The PDK used here is IHP SG13G2 with a modified .lib file: the timing, capacitance and power values were changed, while the .lef, .gds and wire RC files are unchanged. All results below are for the modified .lib, and differ from what the original PDK gives.

$ cat src/rtl/ghash_pkg.sv
// Shared types and constants for the GHASH engine: FSM states, block kinds,
// block width, GCM reduction polynomial and the byte-granular pad helper.
package ghash_pkg;

    localparam int WIDTH = 128;
    localparam logic [127:0] GCM_R = {8'he1, 120'd0};

    typedef enum logic [2:0] {
        ST_IDLE,
        ST_ABSORB,
        ST_MUL,
        ST_LEN,
        ST_MUL_LEN,
        ST_DONE
    } state_t;

    typedef enum logic {
        BLK_AAD = 1'b0,
        BLK_CT  = 1'b1
    } blk_t;

    // Keep the first n bytes (byte 0 = bits[127:120]), force the rest to zero.
    function automatic logic [127:0] pad_block(input logic [127:0] d, input logic [4:0] n);
        logic [127:0] m;
        m = '0;
        for (int k = 0; k < 16; k++) begin
            if (k < int'(n)) m[127-8*k -: 8] = 8'hff;
        end
        return d & m;
    endfunction

endpackage

$ cat src/rtl/gf128_mul_serial.sv
// Digit-serial GF(2^128) multiplier, GCM bit-reflected; result valid with done on
// the last of 128/DIGIT cycles after load, no backpressure (load restarts it).
module gf128_mul_serial
    import ghash_pkg::*;
#(
    parameter int DIGIT = 8
) (
    input  logic         clk,
    input  logic         rst,
    input  logic         load,
    input  logic [127:0] a,
    input  logic [127:0] b,
    output logic         done,
    output logic [127:0] result
);

    localparam int NSTEP = WIDTH / DIGIT;
    localparam int CW    = (NSTEP > 1) ? $clog2(NSTEP) : 1;

    logic [127:0]         z, v, x;
    logic [127:0]         z_nxt, v_nxt;
    logic [WIDTH+DIGIT-1:0] x_ext;
    logic [CW-1:0]        cnt;
    logic                 run;

    // DIGIT multiplier bits per cycle, consumed MSB-first (GCM bit 0 = bit 127).
    always_comb begin
        z_nxt = z;
        v_nxt = v;
        for (int i = 0; i < DIGIT; i++) begin
            if (x[WIDTH-1-i]) z_nxt = z_nxt ^ v_nxt;
            v_nxt = v_nxt[0] ? ((v_nxt >> 1) ^ GCM_R) : (v_nxt >> 1);
        end
    end

    assign x_ext  = {x, {DIGIT{1'b0}}};
    assign done   = run && (cnt == CW'(NSTEP - 1));
    assign result = z_nxt;

    always_ff @(posedge clk or posedge rst) begin
        if (rst) begin
            z   <= '0;
            v   <= '0;
            x   <= '0;
            cnt <= '0;
            run <= 1'b0;
        end else if (load) begin
            z   <= '0;
            v   <= b;
            x   <= a;
            cnt <= '0;
            run <= 1'b1;
        end else if (run) begin
            z   <= z_nxt;
            v   <= v_nxt;
            x   <= x_ext[WIDTH-1:0];
            cnt <= cnt + 1'b1;
            if (done) run <= 1'b0;
        end
    end

endmodule

$ cat src/rtl/ghash_engine.sv
// GHASH over AAD/CT blocks plus length block; one block per 128/DIGIT+1 cycles,
// in_ready only in ABSORB, tag held in DONE until tag_ready.
module ghash_engine #(
    parameter int DIGIT = 8,
    parameter int WIDTH = 128
) (
    input  logic             clk,
    input  logic             rst,
    input  logic [WIDTH-1:0] h_data,
    input  logic             h_load,
    input  logic             start,
    input  logic             in_valid,
    output logic             in_ready,
    input  logic [WIDTH-1:0] in_data,
    input  logic             in_type,
    input  logic [4:0]       in_bytes,
    input  logic             in_last,
    output logic             tag_valid,
    input  logic             tag_ready,
    output logic [WIDTH-1:0] tag,
    output logic             busy,
    output logic             err
);
    import ghash_pkg::*;

    if (WIDTH != ghash_pkg::WIDTH || DIGIT < 1 || DIGIT > 128 || (128 % DIGIT) != 0) begin : g_bad_param
        $error("ghash_engine: unsupported WIDTH/DIGIT");
    end

    state_t       state;
    blk_t         btype;
    logic [127:0] h_reg, s_reg;
    logic [63:0]  len_a, len_c, bits_add;
    logic         seen_ct, part_a, part_c, last_blk;
    logic         hs, blk_err, blk_abs;
    logic         mul_load, mul_done;
    logic [127:0] mul_a, mul_result;

    assign btype    = blk_t'(in_type);
    assign hs       = in_valid & in_ready;
    assign bits_add = {56'd0, in_bytes, 3'd0};

    // Ordering rules: AAD never after CT, and a short block must end its section.
    always_comb begin
        blk_err = 1'b0;
        if (in_bytes > 5'd16) begin
            blk_err = 1'b1;
        end else if (in_bytes != 5'd0) begin
            if (btype == BLK_AAD) blk_err = seen_ct | part_a;
            else                  blk_err = part_c;
        end
    end

    assign blk_abs  = hs & ~blk_err & (in_bytes != 5'd0);
    assign mul_load = blk_abs | (state == ST_LEN);
    assign mul_a    = (state == ST_LEN) ? (s_reg ^ {len_a, len_c})
                                        : (s_reg ^ pad_block(in_data, in_bytes));

    gf128_mul_serial #(.DIGIT(DIGIT)) u_mul (
        .clk    (clk),
        .rst    (rst),
        .load   (mul_load),
        .a      (mul_a),
        .b      (h_reg),
        .done   (mul_done),
        .result (mul_result)
    );

    always_ff @(posedge clk or posedge rst) begin
        if (rst) begin
            state     <= ST_IDLE;
            h_reg     <= '0;
            s_reg     <= '0;
            len_a     <= '0;
            len_c     <= '0;
            seen_ct   <= 1'b0;
            part_a    <= 1'b0;
            part_c    <= 1'b0;
            last_blk  <= 1'b0;
            in_ready  <= 1'b0;
            tag_valid <= 1'b0;
            tag       <= '0;
            busy      <= 1'b0;
            err       <= 1'b0;
        end else begin
            case (state)
                ST_IDLE: begin
                    if (h_load) h_reg <= h_data;
                    if (start) begin
                        state    <= ST_ABSORB;
                        s_reg    <= '0;
                        len_a    <= '0;
                        len_c    <= '0;
                        seen_ct  <= 1'b0;
                        part_a   <= 1'b0;
                        part_c   <= 1'b0;
                        err      <= 1'b0;
                        in_ready <= 1'b1;
                        busy     <= 1'b1;
                    end
                end
                ST_ABSORB: begin
                    if (hs) begin
                        if (blk_err) err <= 1'b1;
                        if (blk_abs) begin
                            state    <= ST_MUL;
                            in_ready <= 1'b0;
                            last_blk <= in_last;
                            if (btype == BLK_CT) begin
                                len_c   <= len_c + bits_add;
                                seen_ct <= 1'b1;
                                part_c  <= (in_bytes != 5'd16);
                            end else begin
                                len_a  <= len_a + bits_add;
                                part_a <= (in_bytes != 5'd16);
                            end
                        end else if (in_last) begin
                            state    <= ST_LEN;
                            in_ready <= 1'b0;
                        end
                    end
                end
                ST_MUL: begin
                    if (mul_done) begin
                        s_reg <= mul_result;
                        if (last_blk) begin
                            state <= ST_LEN;
                        end else begin
                            state    <= ST_ABSORB;
                            in_ready <= 1'b1;
                        end
                    end
                end
                ST_LEN: state <= ST_MUL_LEN;
                ST_MUL_LEN: begin
                    if (mul_done) begin
                        s_reg     <= mul_result;
                        tag       <= mul_result;
                        tag_valid <= 1'b1;
                        state     <= ST_DONE;
                    end
                end
                ST_DONE: begin
                    if (tag_ready) begin
                        tag_valid <= 1'b0;
                        busy      <= 1'b0;
                        state     <= ST_IDLE;
                    end
                end
                default: state <= ST_IDLE;
            endcase
        end
    end

endmodule

$ cat config.mk
export PLATFORM = ihp-sg13g2
export DESIGN_NAME = ghash_engine
export DESIGN_NICKNAME = d
export VERILOG_FILES = /design/src/rtl/ghash_pkg.sv /design/src/rtl/gf128_mul_serial.sv /design/src/rtl/ghash_engine.sv
export SDC_FILE = /design/constraint.sdc
export NUM_CORES = 2
export LEC_CHECK = 0
export BUFFER_PORTS_ARGS = -buffer_cell sg13g2_buf_4
export CORE_AREA = 18 18 475 478
export CTS_CLUSTER_DIAMETER = 60
export DETAILED_ROUTE_END_ITERATION = 10
export DIE_AREA = 0 0 493 496
export GPL_ROUTABILITY_DRIVEN = 0
export GPL_TIMING_DRIVEN = 1
export LIB_FILES = /design/modified/sg13g2_stdcell_typ_1p20V_25C.lib
export PLACE_DENSITY = 0.68
export SYNTH_ARGS = -nofsm -noshare
export SYNTH_HDL_FRONTEND = slang
export SYNTH_HIERARCHICAL = 1
export SYNTH_SLANG_ARGS = --single-unit
$ cat constraint.sdc
create_clock -name clk -period 14.4 [get_ports clk]
set_input_delay 1.44 -clock clk [delete_from_list [all_inputs] [get_ports clk]]
set_output_delay 1.44 -clock clk [all_outputs]
set_load 0.01 [all_outputs]
$ cat ihp-sg13g2_excerpts/config.mk
# From ihp-sg13g2/config.mk (excerpt)
# A value set with ?= is a default, which the design's own settings replace.
export DONT_USE_CELLS += \
sg13g2_lgcp_1 \
sg13g2_sighold \
sg13g2_slgcp_1 \
sg13g2_dfrbp_2
export IO_PLACER_V ?= Metal2
export IO_PLACER_H ?= Metal3
export MIN_ROUTING_LAYER    ?= Metal2
export MAX_ROUTING_LAYER    ?= Metal5
$ cat ihp-sg13g2_excerpts/tech.lef
# From ihp-sg13g2/lef/sg13g2_tech.lef (excerpt)
LAYER Metal2
  TYPE ROUTING ;
  DIRECTION VERTICAL ;
  PITCH 0.48 ;
  WIDTH 0.20 ;
END Metal2
LAYER Metal3
  TYPE ROUTING ;
  DIRECTION HORIZONTAL ;
  PITCH 0.42 ;
  WIDTH 0.20 ;
END Metal3
LAYER Metal4
  TYPE ROUTING ;
  DIRECTION VERTICAL ;
  PITCH 0.48 ;
  WIDTH 0.20 ;
END Metal4
LAYER Metal5
  TYPE ROUTING ;
  DIRECTION HORIZONTAL ;
  PITCH 0.42 ;
  WIDTH 0.20 ;
END Metal5
# From ihp-sg13g2/lef/sg13g2_stdcell.lef (excerpt)
SITE CoreSite
  CLASS CORE ;
  SIZE 0.48 BY 3.78 ;
END CoreSite
$ cat ihp-sg13g2_excerpts/setRC.tcl
# From ihp-sg13g2/setRC.tcl (excerpt)
# Resistance in kohm and capacitance in pF, per um of wire. Final timing uses extracted values instead.
set_layer_rc -layer Metal2 -resistance 2.53519E-03 -capacitance 1.69121E-04
set_layer_rc -layer Metal3 -resistance 1.54329E-03 -capacitance 1.82832E-04
set_layer_rc -layer Metal4 -resistance 6.31424E-04 -capacitance 1.66454E-04
set_layer_rc -layer Metal5 -resistance 6.84051E-04 -capacitance 8.57431E-05
set_wire_rc -signal -resistance 2.07259E-03 -capacitance 1.73072E-04
set_wire_rc -clock -resistance 2.48603E-03 -capacitance 1.44812E-04
$ cat ihp-sg13g2_excerpts/modified/cells.lib
/* Modified .lib (not the original IHP SG13G2 values) */
/* Excerpt of the modified library that the flow read. It holds, for a selection of cell families,
   the type with the most instances after synthesis. It also covers part of the worst setup path
   after layout. Some of that path's arcs have their delay table, with only the index points near
   the path's slews and loads. Where several tables fit an arc's edges, the slowest sets its delay;
   tables that set no delay on this path are left out. The other tables are samples, cut to their
   first index points. Everything else is left out. */
/* /design/modified/sg13g2_stdcell_typ_1p20V_25C.lib (modified) */
library (sg13g2_stdcell_typ_1p20V_25C) {
  delay_model : table_lookup;
  capacitive_load_unit (1,pf);
  leakage_power_unit : "1pW";
  time_unit : "1ns";
  voltage_unit : "1V";
  input_threshold_pct_fall : 50;
  input_threshold_pct_rise : 50;
  nom_voltage : 1.2;
  output_threshold_pct_fall : 50;
  output_threshold_pct_rise : 50;
  slew_lower_threshold_pct_fall : 20;
  slew_lower_threshold_pct_rise : 20;
  slew_upper_threshold_pct_fall : 80;
  slew_upper_threshold_pct_rise : 80;
  power_lut_template (POWER_7x7ds1) {
    variable_1 : input_transition_time;
    variable_2 : total_output_net_capacitance;
  }
  lu_table_template (TIMING_DELAY_7x7ds1) {
    variable_1 : input_net_transition;
    variable_2 : total_output_net_capacitance;
  }
  power_lut_template (passive_POWER_7x1ds1) {
    variable_1 : input_transition_time;
  }
  cell (sg13g2_a21oi_1) {
    area : 9.072;
    cell_leakage_power : 111.043;
    pin (Y) {
      direction : "output";
      function : "!((A1*A2)+B1)";
    }
    pin (A1) {
      direction : "input";
      capacitance : 0.00334545;
    }
    pin (A2) {
      direction : "input";
      capacitance : 0.00338493;
    }
    pin (B1) {
      direction : "input";
      capacitance : 0.0031949;
    }
  }
  cell (sg13g2_a22oi_1) {
    area : 10.8486;
    pin (Y) {
      direction : "output";
      function : "!((A1*A2)+(B1*B2))";
      timing () {
        related_pin : "B1";
        timing_sense : negative_unate;
        timing_type : combinational;
        when : "(A1 * !A2)";
        cell_rise (TIMING_DELAY_7x7ds1) {
          index_1 ("0.0186, 0.0966");
          index_2 ("0.0234, 0.039, 0.0648");
          values ( \
            "0.166571, 0.245948, 0.377006", \
            "0.1982, 0.277822, 0.409059" \
          );
        }
      }
    }
    pin (A1) {
      direction : "input";
      capacitance : 0.00344501;
    }
    pin (A2) {
      direction : "input";
      capacitance : 0.00343622;
    }
    pin (B1) {
      direction : "input";
      capacitance : 0.00337204;
    }
    pin (B2) {
      direction : "input";
      capacitance : 0.00334708;
    }
  }
  cell (sg13g2_and2_1) {
    area : 9.072;
    cell_leakage_power : 74.3094;
    pin (X) {
      direction : "output";
      function : "(A*B)";
      timing () {
        related_pin : "A";
        timing_sense : positive_unate;
        timing_type : combinational;
        cell_rise (TIMING_DELAY_7x7ds1) {
          index_1 ("0.0186, 0.0966, 0.174");
          index_2 ("0.001, 0.0234, 0.039");
          values ( \
            "0.053701, 0.109416, 0.144816", \
            "0.0797746, 0.136278, 0.171616", \
            "0.0968849, 0.154058, 0.189579" \
          );
        }
      }
    }
    pin (A) {
      direction : "input";
      capacitance : 0.00322905;
    }
    pin (B) {
      direction : "input";
      capacitance : 0.00322087;
    }
  }
  cell (sg13g2_buf_1) {
    area : 7.2576;
    cell_leakage_power : 66.1902;
    pin (X) {
      direction : "output";
      function : "A";
    }
    pin (A) {
      direction : "input";
      capacitance : 0.00235393;
    }
  }
  cell (sg13g2_buf_4) {
    area : 14.5152;
    pin (X) {
      direction : "output";
      function : "A";
      timing () {
        related_pin : "A";
        timing_sense : positive_unate;
        timing_type : combinational;
        cell_rise (TIMING_DELAY_7x7ds1) {
          index_1 ("0.0186, 0.0966, 0.174");
          index_2 ("0.001, 0.0936");
          values ( \
            "0.053147, 0.109854", \
            "0.0844215, 0.142015", \
            "0.106552, 0.166" \
          );
        }
      }
    }
    pin (A) {
      direction : "input";
      capacitance : 0.00385024;
    }
  }
  cell (sg13g2_dfrbpq_1) {
    area : 48.9888;
    cell_leakage_power : 301.204;
    pin (Q) {
      direction : "output";
      function : "IQ";
      timing () {
        related_pin : "CLK";
        timing_sense : non_unate;
        timing_type : rising_edge;
        cell_rise (TIMING_DELAY_7x7ds1) {
          index_1 ("0.0186, 0.0966");
          index_2 ("0.001, 0.0234, 0.039");
          values ( \
            "0.10004, 0.141796, 0.169518", \
            "0.124085, 0.166209, 0.194006" \
          );
        }
      }
    }
    pin (CLK) {
      direction : "input";
      capacitance : 0.00296356;
      internal_power () {
        rise_power (passive_POWER_7x1ds1) {
          index_1 ("0.0186, 0.0966");
          values ( \
            "0.0079537, 0.00767556" \
          );
        }
      }
    }
    pin (D) {
      direction : "input";
      capacitance : 0.00151899;
    }
    pin (RESET_B) {
      direction : "input";
      capacitance : 0.00544273;
    }
    ff (IQ,IQN) {
      clear : "RESET_B'";
      clocked_on : "CLK";
      next_state : "D";
    }
  }
  cell (sg13g2_inv_1) {
    area : 5.4432;
    cell_leakage_power : 50.4026;
    pin (Y) {
      direction : "output";
      function : "!(A)";
      timing () {
        related_pin : "A";
        timing_sense : negative_unate;
        timing_type : combinational;
        cell_rise (TIMING_DELAY_7x7ds1) {
          index_1 ("0.0186, 0.0966");
          index_2 ("0.001, 0.0234, 0.039");
          values ( \
            "0.0154235, 0.0636727, 0.0961028", \
            "0.0298751, 0.0955342, 0.129256" \
          );
        }
      }
    }
    pin (A) {
      direction : "input";
      capacitance : 0.00324022;
    }
  }
  cell (sg13g2_mux2_1) {
    area : 18.144;
    cell_leakage_power : 214.315;
    pin (X) {
      direction : "output";
      function : "(!S*A0)+(S*A1)";
      timing () {
        related_pin : "A0";
        timing_sense : positive_unate;
        timing_type : combinational;
        cell_rise (TIMING_DELAY_7x7ds1) {
          index_1 ("0.0186, 0.0966");
          index_2 ("0.001, 0.0234, 0.039");
          values ( \
            "0.0521009, 0.0986729, 0.127947", \
            "0.0755211, 0.122313, 0.15165" \
          );
        }
      }
    }
    pin (A0) {
      direction : "input";
      capacitance : 0.00358691;
    }
    pin (A1) {
      direction : "input";
      capacitance : 0.00372115;
    }
    pin (S) {
      direction : "input";
      capacitance : 0.0065149;
    }
  }
  cell (sg13g2_nand2_1) {
    area : 7.2576;
    cell_leakage_power : 66.6214;
    pin (Y) {
      direction : "output";
      function : "!(A*B)";
      timing () {
        related_pin : "A";
        timing_sense : negative_unate;
        timing_type : combinational;
        cell_rise (TIMING_DELAY_7x7ds1) {
          index_1 ("0.174, 0.3294");
          index_2 ("0.001, 0.0234");
          values ( \
            "0.0541793, 0.163308", \
            "0.0673349, 0.215685" \
          );
        }
        cell_fall (TIMING_DELAY_7x7ds1) {
          index_1 ("0.0186, 0.0966");
          index_2 ("0.001, 0.0234");
          values ( \
            "0.0301493, 0.124142", \
            "0.0529312, 0.165599" \
          );
        }
      }
      internal_power () {
        related_pin : "B";
        rise_power (POWER_7x7ds1) {
          index_1 ("0.0186, 0.0966");
          index_2 ("0.001, 0.0234");
          values ( \
            "0.00210997, 0.00226955", \
            "0.00194495, 0.00212231" \
          );
        }
      }
    }
    pin (A) {
      direction : "input";
      capacitance : 0.00253962;
    }
    pin (B) {
      direction : "input";
      capacitance : 0.00262075;
    }
  }
  cell (sg13g2_nor2_1) {
    area : 7.2576;
    cell_leakage_power : 48.0956;
    pin (Y) {
      direction : "output";
      function : "!(A+B)";
    }
    pin (A) {
      direction : "input";
      capacitance : 0.00307109;
    }
    pin (B) {
      direction : "input";
      capacitance : 0.00294825;
    }
  }
  cell (sg13g2_nor4_1) {
    area : 10.8864;
    pin (Y) {
      direction : "output";
      function : "!(A+B+C+D)";
      timing () {
        related_pin : "A";
        timing_sense : negative_unate;
        timing_type : combinational;
        cell_fall (TIMING_DELAY_7x7ds1) {
          index_1 ("0.0186, 0.0966, 0.174, 0.3294");
          index_2 ("0.001, 0.0234");
          values ( \
            "0.0303576, 0.0867175", \
            "0.0658869, 0.136023", \
            "0.0878994, 0.174771", \
            "0.118638, 0.234334" \
          );
        }
      }
    }
    pin (A) {
      direction : "input";
      capacitance : 0.00301662;
    }
    pin (B) {
      direction : "input";
      capacitance : 0.00303303;
    }
    pin (C) {
      direction : "input";
      capacitance : 0.00300205;
    }
    pin (D) {
      direction : "input";
      capacitance : 0.00286092;
    }
  }
  cell (sg13g2_o21ai_1) {
    area : 9.072;
    cell_leakage_power : 86.1152;
    pin (Y) {
      direction : "output";
      function : "!((A1+A2)*B1)";
      timing () {
        related_pin : "B1";
        timing_sense : negative_unate;
        timing_type : combinational;
        when : "(!A1 * A2)";
        cell_rise (TIMING_DELAY_7x7ds1) {
          index_1 ("0.0186, 0.0966, 0.174");
          index_2 ("0.001, 0.0234");
          values ( \
            "0.0220175, 0.0872449", \
            "0.0419933, 0.123695", \
            "0.0525103, 0.154098" \
          );
        }
      }
    }
    pin (A1) {
      direction : "input";
      capacitance : 0.00323669;
    }
    pin (A2) {
      direction : "input";
      capacitance : 0.00320698;
    }
    pin (B1) {
      direction : "input";
      capacitance : 0.00308124;
    }
  }
  cell (sg13g2_or4_1) {
    area : 14.5152;
    cell_leakage_power : 65.7778;
    pin (X) {
      direction : "output";
      function : "(A+B+C+D)";
      timing () {
        related_pin : "A";
        timing_sense : positive_unate;
        timing_type : combinational;
        cell_rise (TIMING_DELAY_7x7ds1) {
          index_1 ("0.0186, 0.0966");
          index_2 ("0.001, 0.0234, 0.039");
          values ( \
            "0.05404, 0.109753, 0.145101", \
            "0.088504, 0.144094, 0.179454" \
          );
        }
      }
    }
    pin (A) {
      direction : "input";
      capacitance : 0.00318306;
    }
    pin (B) {
      direction : "input";
      capacitance : 0.00307149;
    }
    pin (C) {
      direction : "input";
      capacitance : 0.0030312;
    }
    pin (D) {
      direction : "input";
      capacitance : 0.00293022;
    }
  }
  cell (sg13g2_xnor2_1) {
    area : 14.5152;
    cell_leakage_power : 138.285;
    pin (Y) {
      direction : "output";
      function : "!(A^B)";
      timing () {
        related_pin : "A";
        timing_sense : non_unate;
        timing_type : combinational;
        cell_rise (TIMING_DELAY_7x7ds1) {
          index_1 ("0.0186, 0.0966, 0.174");
          index_2 ("0.001, 0.0234");
          values ( \
            "0.0326377, 0.111849", \
            "0.0491627, 0.13115", \
            "0.0594283, 0.14782" \
          );
        }
      }
      internal_power () {
        related_pin : "B";
        rise_power (POWER_7x7ds1) {
          index_1 ("0.0186, 0.0966");
          index_2 ("0.001, 0.0234, 0.039");
          values ( \
            "0.0070001, 0.00697101, 0.00681219", \
            "0.00670337, 0.00684211, 0.00680839" \
          );
        }
      }
    }
    pin (A) {
      direction : "input";
      capacitance : 0.00556557;
    }
    pin (B) {
      direction : "input";
      capacitance : 0.00503743;
    }
  }
}
(results with the modified .lib)
Word level (Yosys, flattened, before mapping) --
Index checks and enable logic that the tools add are counted.
Operators by class: $add $sub $neg 3, eq/ne operators 19, mux-type cells 95, order comparisons 17, bitwise gates (word level) 25, reduce and logical (&&, ||, !) cells 21
Operators with widths (number):
- 128-bit 2-to-1 mux | 25
- 128-bit bitwise XOR | 10
- 64-bit 2-to-1 mux | 7
- 128-bit case mux with 2 select lines | 1
- 64-bit case mux with 2 select lines | 2
- 64-bit by 8-bit adder with 64-bit output | 2
- 128-bit bitwise AND | 1
- 8-bit 2-to-1 mux | 16
- 4-bit by 5-bit less-than comparator with 1-bit output (first input constant) | 8
- 3-bit inverter with 4-bit output | 8
- 1-bit 2-to-1 mux | 26
- 3-bit 2-to-1 mux | 7
- 3-bit by 5-bit less-than comparator with 1-bit output (first input constant) | 4
- 2-bit inequality test (second input constant) | 10
- 3-bit case mux with 6 select lines | 1
- 1-bit case mux with 2 select lines | 6
- 3-bit AND reduction | 4
- 6-bit AND reduction | 2
- 1-bit by 5-bit less-than comparator with 1-bit output (first input constant) | 2
- 2-bit by 5-bit less-than comparator with 1-bit output (first input constant) | 2
- 5-bit AND reduction | 2
- 2-bit nonzero test | 5
- 4-bit 2-to-1 mux | 2
- 3-bit by 2-bit equality test with 1-bit output (second input constant) | 2
- 20 further kinds | 25
Word-level totals: output and inout bits 132, register bits 912, bits of input ports 269

Logic depth before layout (Yosys ltp) --
depth in word-level cells 18, depth in mapped cells 15, depth with buffers taken out 9

Modules after synthesis --
Netlist, hierarchy kept.
Modules (own cells, without submodules):
- gf128_mul_serial | cells each 4369, area an instance 57793.7 µm², seq. area each 19056.6 µm², times used 1
- ghash_engine | cells each 2466, area an instance 45748.7 µm², seq. area each 25327.2 µm², times used 1

Least setup slack after synthesis --
No wires, ideal clock.
kind input to register, start input port in_bytes[2], end register len_a[63], library setup time 0.074 ns, arrival 2.575 ns, stages 10, setup slack 11.752 ns, data required time 14.326 ns, cell sequence buf_2 or4_1 buf_1 a21oi_2 a21oi_2 or4_1 buf_2 nor4_2 nand4_1 mux2_1
Between the ends: longest elaborated chain between the ends 8
RTL lines:
- start, declared | RTL line ghash_engine.sv:16 | input logic [4:0] in_bytes,
- parallel branches: the longest is 8 deep, another holds 64-bit by 8-bit adder with 64-bit output
- end signal, assigned | RTL line ghash_engine.sv:114 | len_a <= len_a + bits_add;
- end, declared | RTL line ghash_engine.sv:33 | logic [63:0] len_a, len_c, bits_add;
Parallel ways; which one is timed is not known. The select of a mux whose other input is x is not followed. A chain may end at the register's enable or synchronous reset.

Final worst setup path --
start input port in_bytes[3], end register u_mul.v[96]
Between the ends: longest elaborated chain between the ends 8
RTL lines:
- parallel branches: the longest is 5 deep, another holds 5-bit greater-than comparator
- 1-bit bitwise AND (*) | RTL line ghash_engine.sv:54 | assign blk_abs = hs & ~blk_err & (in_bytes != 5'd0);
- 1-bit OR (*) | RTL line ghash_engine.sv:55 | assign mul_load = blk_abs | (state == ST_LEN);
- via mul_load | RTL line ghash_engine.sv:36 | logic mul_load, mul_done;
- 128-bit 2-to-1 mux or 2-bit nonzero test (tied branches)
- end signal, assigned | RTL line gf128_mul_serial.sv:55 | v <= v_nxt;
- end, declared | RTL line gf128_mul_serial.sv:20 | logic [127:0] z, v, x;
Mark *: on every way through the listed nets, which the timed path passes.

The excerpt's cells in the synthesized netlist --
Instances and area:
- nand2_1 | number 1365, area 9906.6 µm²
- xnor2_1 | number 933, area 13542.7 µm²
- dfrbpq_1 | number 906, area 44383.9 µm²
- buf_1 | number 608, area 4412.6 µm²
- o21ai_1 | number 478, area 4336.4 µm²
- a21oi_1 | number 444, area 4028.0 µm²
- and2_1 | number 271, area 2458.5 µm²
- mux2_1 | number 269, area 4880.7 µm²
- nor2_1 | number 242, area 1756.3 µm²
- inv_1 | number 183, area 996.1 µm²
- a22oi_1 | number 143, area 1551.3 µm²
- nor4_1 | number 21, area 228.6 µm²
- or4_1 | number 9, area 130.6 µm²
- buf_4 | number 5, area 72.6 µm²
- other types (22) | number 958, area 10857.4 µm²
- total | number 6835, area 103542.4 µm²

Worst setup path after layout, arc by arc --
Loads are pin plus wire capacitance. Wire resistance can move a delay away from a plain table lookup.
Launch: kind input to register, input arrival 1.4400 ns
Arc by arc:
- buf_4 | arc A -> X, transitions rise -> rise, wire delay to the input 0.0000 ns, slew at the input 0.0001 ns, load capacitance 0.0216 pF, arc delay 0.0582 ns, arrival at the output 1.4982 ns
- buf_1 | arc A -> X, transitions rise -> rise, wire delay to the input 0.0003 ns, slew at the input 0.0275 ns, load capacitance 0.0382 pF, arc delay 0.1201 ns, arrival at the output 1.6186 ns
- nor4_1 | arc A -> Y, transitions rise -> fall, wire delay to the input 0.0006 ns, slew at the input 0.1207 ns, load capacitance 0.0096 pF, arc delay 0.1017 ns, arrival at the output 1.7210 ns
- a22oi_1 | arc B1 -> Y, transitions fall -> rise, wire delay to the input 0.0001 ns, slew at the input 0.0682 ns, load capacitance 0.0280 pF, arc delay 0.2098 ns, arrival at the output 1.9308 ns
- nand3_1 | arc C -> Y, transitions rise -> fall, wire delay to the input 0.0001 ns, slew at the input 0.2304 ns, load capacitance 0.0192 pF, arc delay 0.2371 ns, arrival at the output 2.1681 ns
- nand2_1 | arc A -> Y, transitions fall -> rise, wire delay to the input 0.0002 ns, slew at the input 0.1922 ns, load capacitance 0.0129 pF, arc delay 0.1161 ns, arrival at the output 2.2844 ns
- buf_1 | arc A -> X, transitions rise -> rise, wire delay to the input 0.0003 ns, slew at the input 0.1131 ns, load capacitance 0.0744 pF, arc delay 0.2204 ns, arrival at the output 2.5050 ns
- buf_1 | arc A -> X, transitions rise -> rise, wire delay to the input 0.0035 ns, slew at the input 0.2301 ns, load capacitance 0.0611 pF, arc delay 0.2136 ns, arrival at the output 2.7221 ns
- buf_1 | arc A -> X, transitions rise -> rise, wire delay to the input 0.0027 ns, slew at the input 0.1900 ns, load capacitance 0.0408 pF, arc delay 0.1660 ns, arrival at the output 2.8909 ns
- buf_1 | arc A -> X, transitions rise -> rise, wire delay to the input 0.0018 ns, slew at the input 0.1291 ns, load capacitance 0.0211 pF, arc delay 0.1135 ns, arrival at the output 3.0062 ns
- buf_1 | arc A -> X, transitions rise -> rise, wire delay to the input 0.0002 ns, slew at the input 0.0706 ns, load capacitance 0.0249 pF, arc delay 0.1066 ns, arrival at the output 3.1130 ns
- buf_1 | arc A -> X, transitions rise -> rise, wire delay to the input 0.0001 ns, slew at the input 0.0809 ns, load capacitance 0.0272 pF, arc delay 0.1146 ns, arrival at the output 3.2276 ns
- buf_1 | arc A -> X, transitions rise -> rise, wire delay to the input 0.0003 ns, slew at the input 0.0877 ns, load capacitance 0.0292 pF, arc delay 0.1210 ns, arrival at the output 3.3490 ns
- buf_1 | arc A -> X, transitions rise -> rise, wire delay to the input 0.0003 ns, slew at the input 0.0938 ns, load capacitance 0.0294 pF, arc delay 0.1235 ns, arrival at the output 3.4727 ns
- nand2_1 | arc A -> Y, transitions rise -> fall, wire delay to the input 0.0001 ns, slew at the input 0.0942 ns, load capacitance 0.0040 pF, arc delay 0.0675 ns, arrival at the output 3.5404 ns
- o21ai_1 | arc B1 -> Y, transitions fall -> rise, wire delay to the input 0.0000 ns, slew at the input 0.0478 ns, load capacitance 0.0058 pF, arc delay 0.0449 ns, arrival at the output 3.5853 ns
End of the path: arrival 3.5854 ns, data required time 14.6124 ns, setup slack 11.0270 ns

(results with the modified .lib)
==> impl_metrics.tcl <==
set metrics [dict create \
    status "finished with violations" \
    violations "fanout limit" \
    vias_per_cell 6.22 \
    reg2reg_depth 11 \
    ys_seq_area_share_pct 42.9 \
    worstSetupPathType "input port to flop" \
    dp_hpwl_mm 197 \
    floorplan.die.width_um 493 \
    reg2reg_setup_slack_ns 11.37 \
    slew_viol_final 0 \
    drv_fanout 1 \
    place_ws_ns 10.80 \
    startpoint_type "input port" \
    gr-total-overflow 0 \
    vias 47422 \
    synth_nets 7104 \
    cp.arrival_ns 3.59 \
    clock_skew_ns 0.0106 \
    busiest_layer "Metal2" \
    synth_top_area_cell "dfrbpq_1" \
    die_h_um 496 \
    yosysWarnings 4 \
    synth_seq_cells 906 \
    cp_max_fo 8 \
    avgRoutedWirePerCell_um 31.8 \
    grt_max_degree 17 \
    h-tree-depth 5 \
    row_count 121 \
    metal2_usage_pct 28.1 \
    drc 0 \
    tap_cells 0 \
    path_cells "buf_4 > buf_1 > nor4_1 > a22oi_1 > nand3_1 > nand2_1 > buf_1 > buf_1 > buf_1 > buf_1 > buf_1 > buf_1 > buf_1 > buf_1 > nand2_1 > o21ai_1" \
    antenna_found_initial 0 \
    setup_viol 0 \
    max_slew_margin_pct 63.8 \
    metal4_usage_pct 0.470 \
    area_growth_pct 14.9 \
    critPathMaxStageDelay_ns 0.24 \
    synth_top_area_share_pct 42.9 \
    drt_iter0_markers 3107 \
    final.setup.tns_ns 0 \
    die_area_um2 245000 \
    timing.rr.end "tag[80]$_DFFE_PP0P_" \
    cts_resized 0 \
    syn_area_um2 104000 \
    yosys.cell_types.count 36 \
    wl_mm 242 \
    min_to "u_mul/v[91]$_DFFE_PP0P_" \
    cts_tree "built" \
    whs_path_depth 2 \
    final_util_pct 57.0 \
    hold_viol 0 \
    clock_path_buffers 4 \
    drt-pass1-iter-count 5 \
    clk_pin_slew_worst_paths_ns 0.02 \
    ys_top_cells_by_area "dfrbpq_1, xnor2_1, nand2_1" \
    grt_pass1_vias 48191 \
    syn_avg_cell_area_um2 15.1 \
    max_cap_violations 0 \
    cts_inserted_buffers 177 \
    drive_gt1_share_pct 8.06 \
    cts.sinks 906 \
    cp_slowest_cell "nand3_1" \
    grt_util_metal3_pct 22.1 \
    cp.required_ns 14.61 \
    period_needed_ns 3.37 \
    layout.nets 7851 \
    ios 401 \
    coreArea_um2 209000 \
    root_buffer "buf_16" \
    end_kind "flop" \
    postCtsHoldBufs 0 \
    io_buffers 400 \
    netlist_instances 6835 \
    finalCritPeriodShare_pct 23.4 \
    cpMostUsedCell "buf_1" \
    clk_latency_ns 0.31 \
    r2r_start "u_mul/cnt[1]$_DFFE_PP0P_" \
    grt_usage_pct 12.5 \
    hp-class "flop to flop" \
    start_util_pct 49.6 \
    antennaDiodeCount 0 \
    hp-start "h_reg[91]$_DFFE_PP0P_" \
    ant_nets 0 \
    rsz0062_at_grt "false" \
    worstMarginPinSlew_ns 0.907 \
    ys.flop_type "dfrbpq_1" \
    clock.fmax_mhz 296 \
    post-cts-setup-buffers 0 \
    grt_pass1_wl_mm 359 \
    worst_slack_ns 11.03 \
]
## cells in the mapped netlist (20+ instances only)
| cell type | number |
|---|---|
| a21o_1 | 25 |
| a21oi_1 | 444 |
| a22oi_1 | 143 |
| and2_1 | 271 |
| and3_1 | 23 |
| buf_1 | 608 |
| buf_2 | 85 |
| dfrbpq_1 | 906 |
| inv_1 | 183 |
| mux2_1 | 269 |
| nand2_1 | 1365 |
| nand2b_1 | 20 |
| nand3_1 | 223 |
| nand4_1 | 42 |
| nor2_1 | 242 |
| nor2b_1 | 143 |
| nor3_1 | 42 |
| nor4_1 | 21 |
| o21ai_1 | 478 |
| xnor2_1 | 933 |
| xor2_1 | 297 |
## logic make-up after synthesis
kind of cell	share of synthesized area, %
AND/OR/NAND/NOR	19.1
XOR/XNOR	17.2
AO/OA/AOI/OAI	9.98
flip-flops	42.9
buffers and inverters	6.14
multiplexers	4.71
## stage by stage
step	std cells	cell area (um2)	hold WS [ns]
after floorplan	6835	104000	0.179
after global placement	7403	110000	0.194
after detailed placement	7403	110000	0.198
after CTS	7618	119000	0.197
after global routing	7618	119000	0.204
final	7618	119000	0.197
## worst max-delay path, delay by kind of cell
family	cells	cell delay [ns]
AOI/OAI and AO/OA	2	0.25
buffers and inverters	10	1.35
and+or+nand+nor	4	0.53
## metal layers
metal   vias up  routed length (um)
Metal1    24271                   -
Metal2    21813              114000
Metal3     1306              118000
Metal4       32                9780
Metal5        -                 460
## how the worst max path moves through the flow
stage | startpoint | to | slack, ns | depth (start not counted)
after floorplan | rst | busy$_DFFE_PP0P_ | 6.26 | 1
after global placement | in_bytes[3] | u_mul/v[49]$_DFFE_PP0P_ | 10.86 | 16
after detailed placement | in_bytes[3] | u_mul/v[46]$_DFFE_PP0P_ | 10.80 | 16
after CTS | in_bytes[3] | u_mul/v[46]$_DFFE_PP0P_ | 11.16 | 16
after global routing | in_bytes[3] | u_mul/v[42]$_DFFE_PP0P_ | 10.95 | 16
final | in_bytes[3] | u_mul/v[96]$_DFFE_PP0P_ | 11.03 | 16
## layout make-up
| type | instances | area, um2 |
|---|---|---|
| clock buffer | 191 | 8510 |
| inverter | 184 | 1010 |
| multi-input combinational | 5044 | 52800 |
| fill | 11103 | 89800 |
| sequential | 906 | 44400 |
| clock inverter | 24 | 167 |
| timing repair buffer | 1269 | 12100 |
## placed cells by master (no fill, tap or decap), types with 5 or more instances in the layout
cell type,count
nand2b_1,20
xor2_1,297
nor2_1,242
a21o_1,25
and2_1,271
nand4_1,42
nor3_1,42
nand3b_1,15
nor2b_1,143
buf_4,400
buf_16,184
and4_1,9
mux2_1,269
nand3_1,223
a22oi_1,143
or2_1,8
inv_4,5
inv_1,195
or3_1,8
a21oi_1,444
or4_1,9
nor4_1,21
and3_1,23
dfrbpq_1,906
o21ai_1,478
buf_8,7
xnor2_1,933
buf_1,869
inv_2,8
nand2_1,1365
Power is not shown: default switching activity piles up to over one toggle a cycle in this logic, so the estimate is an artifact.
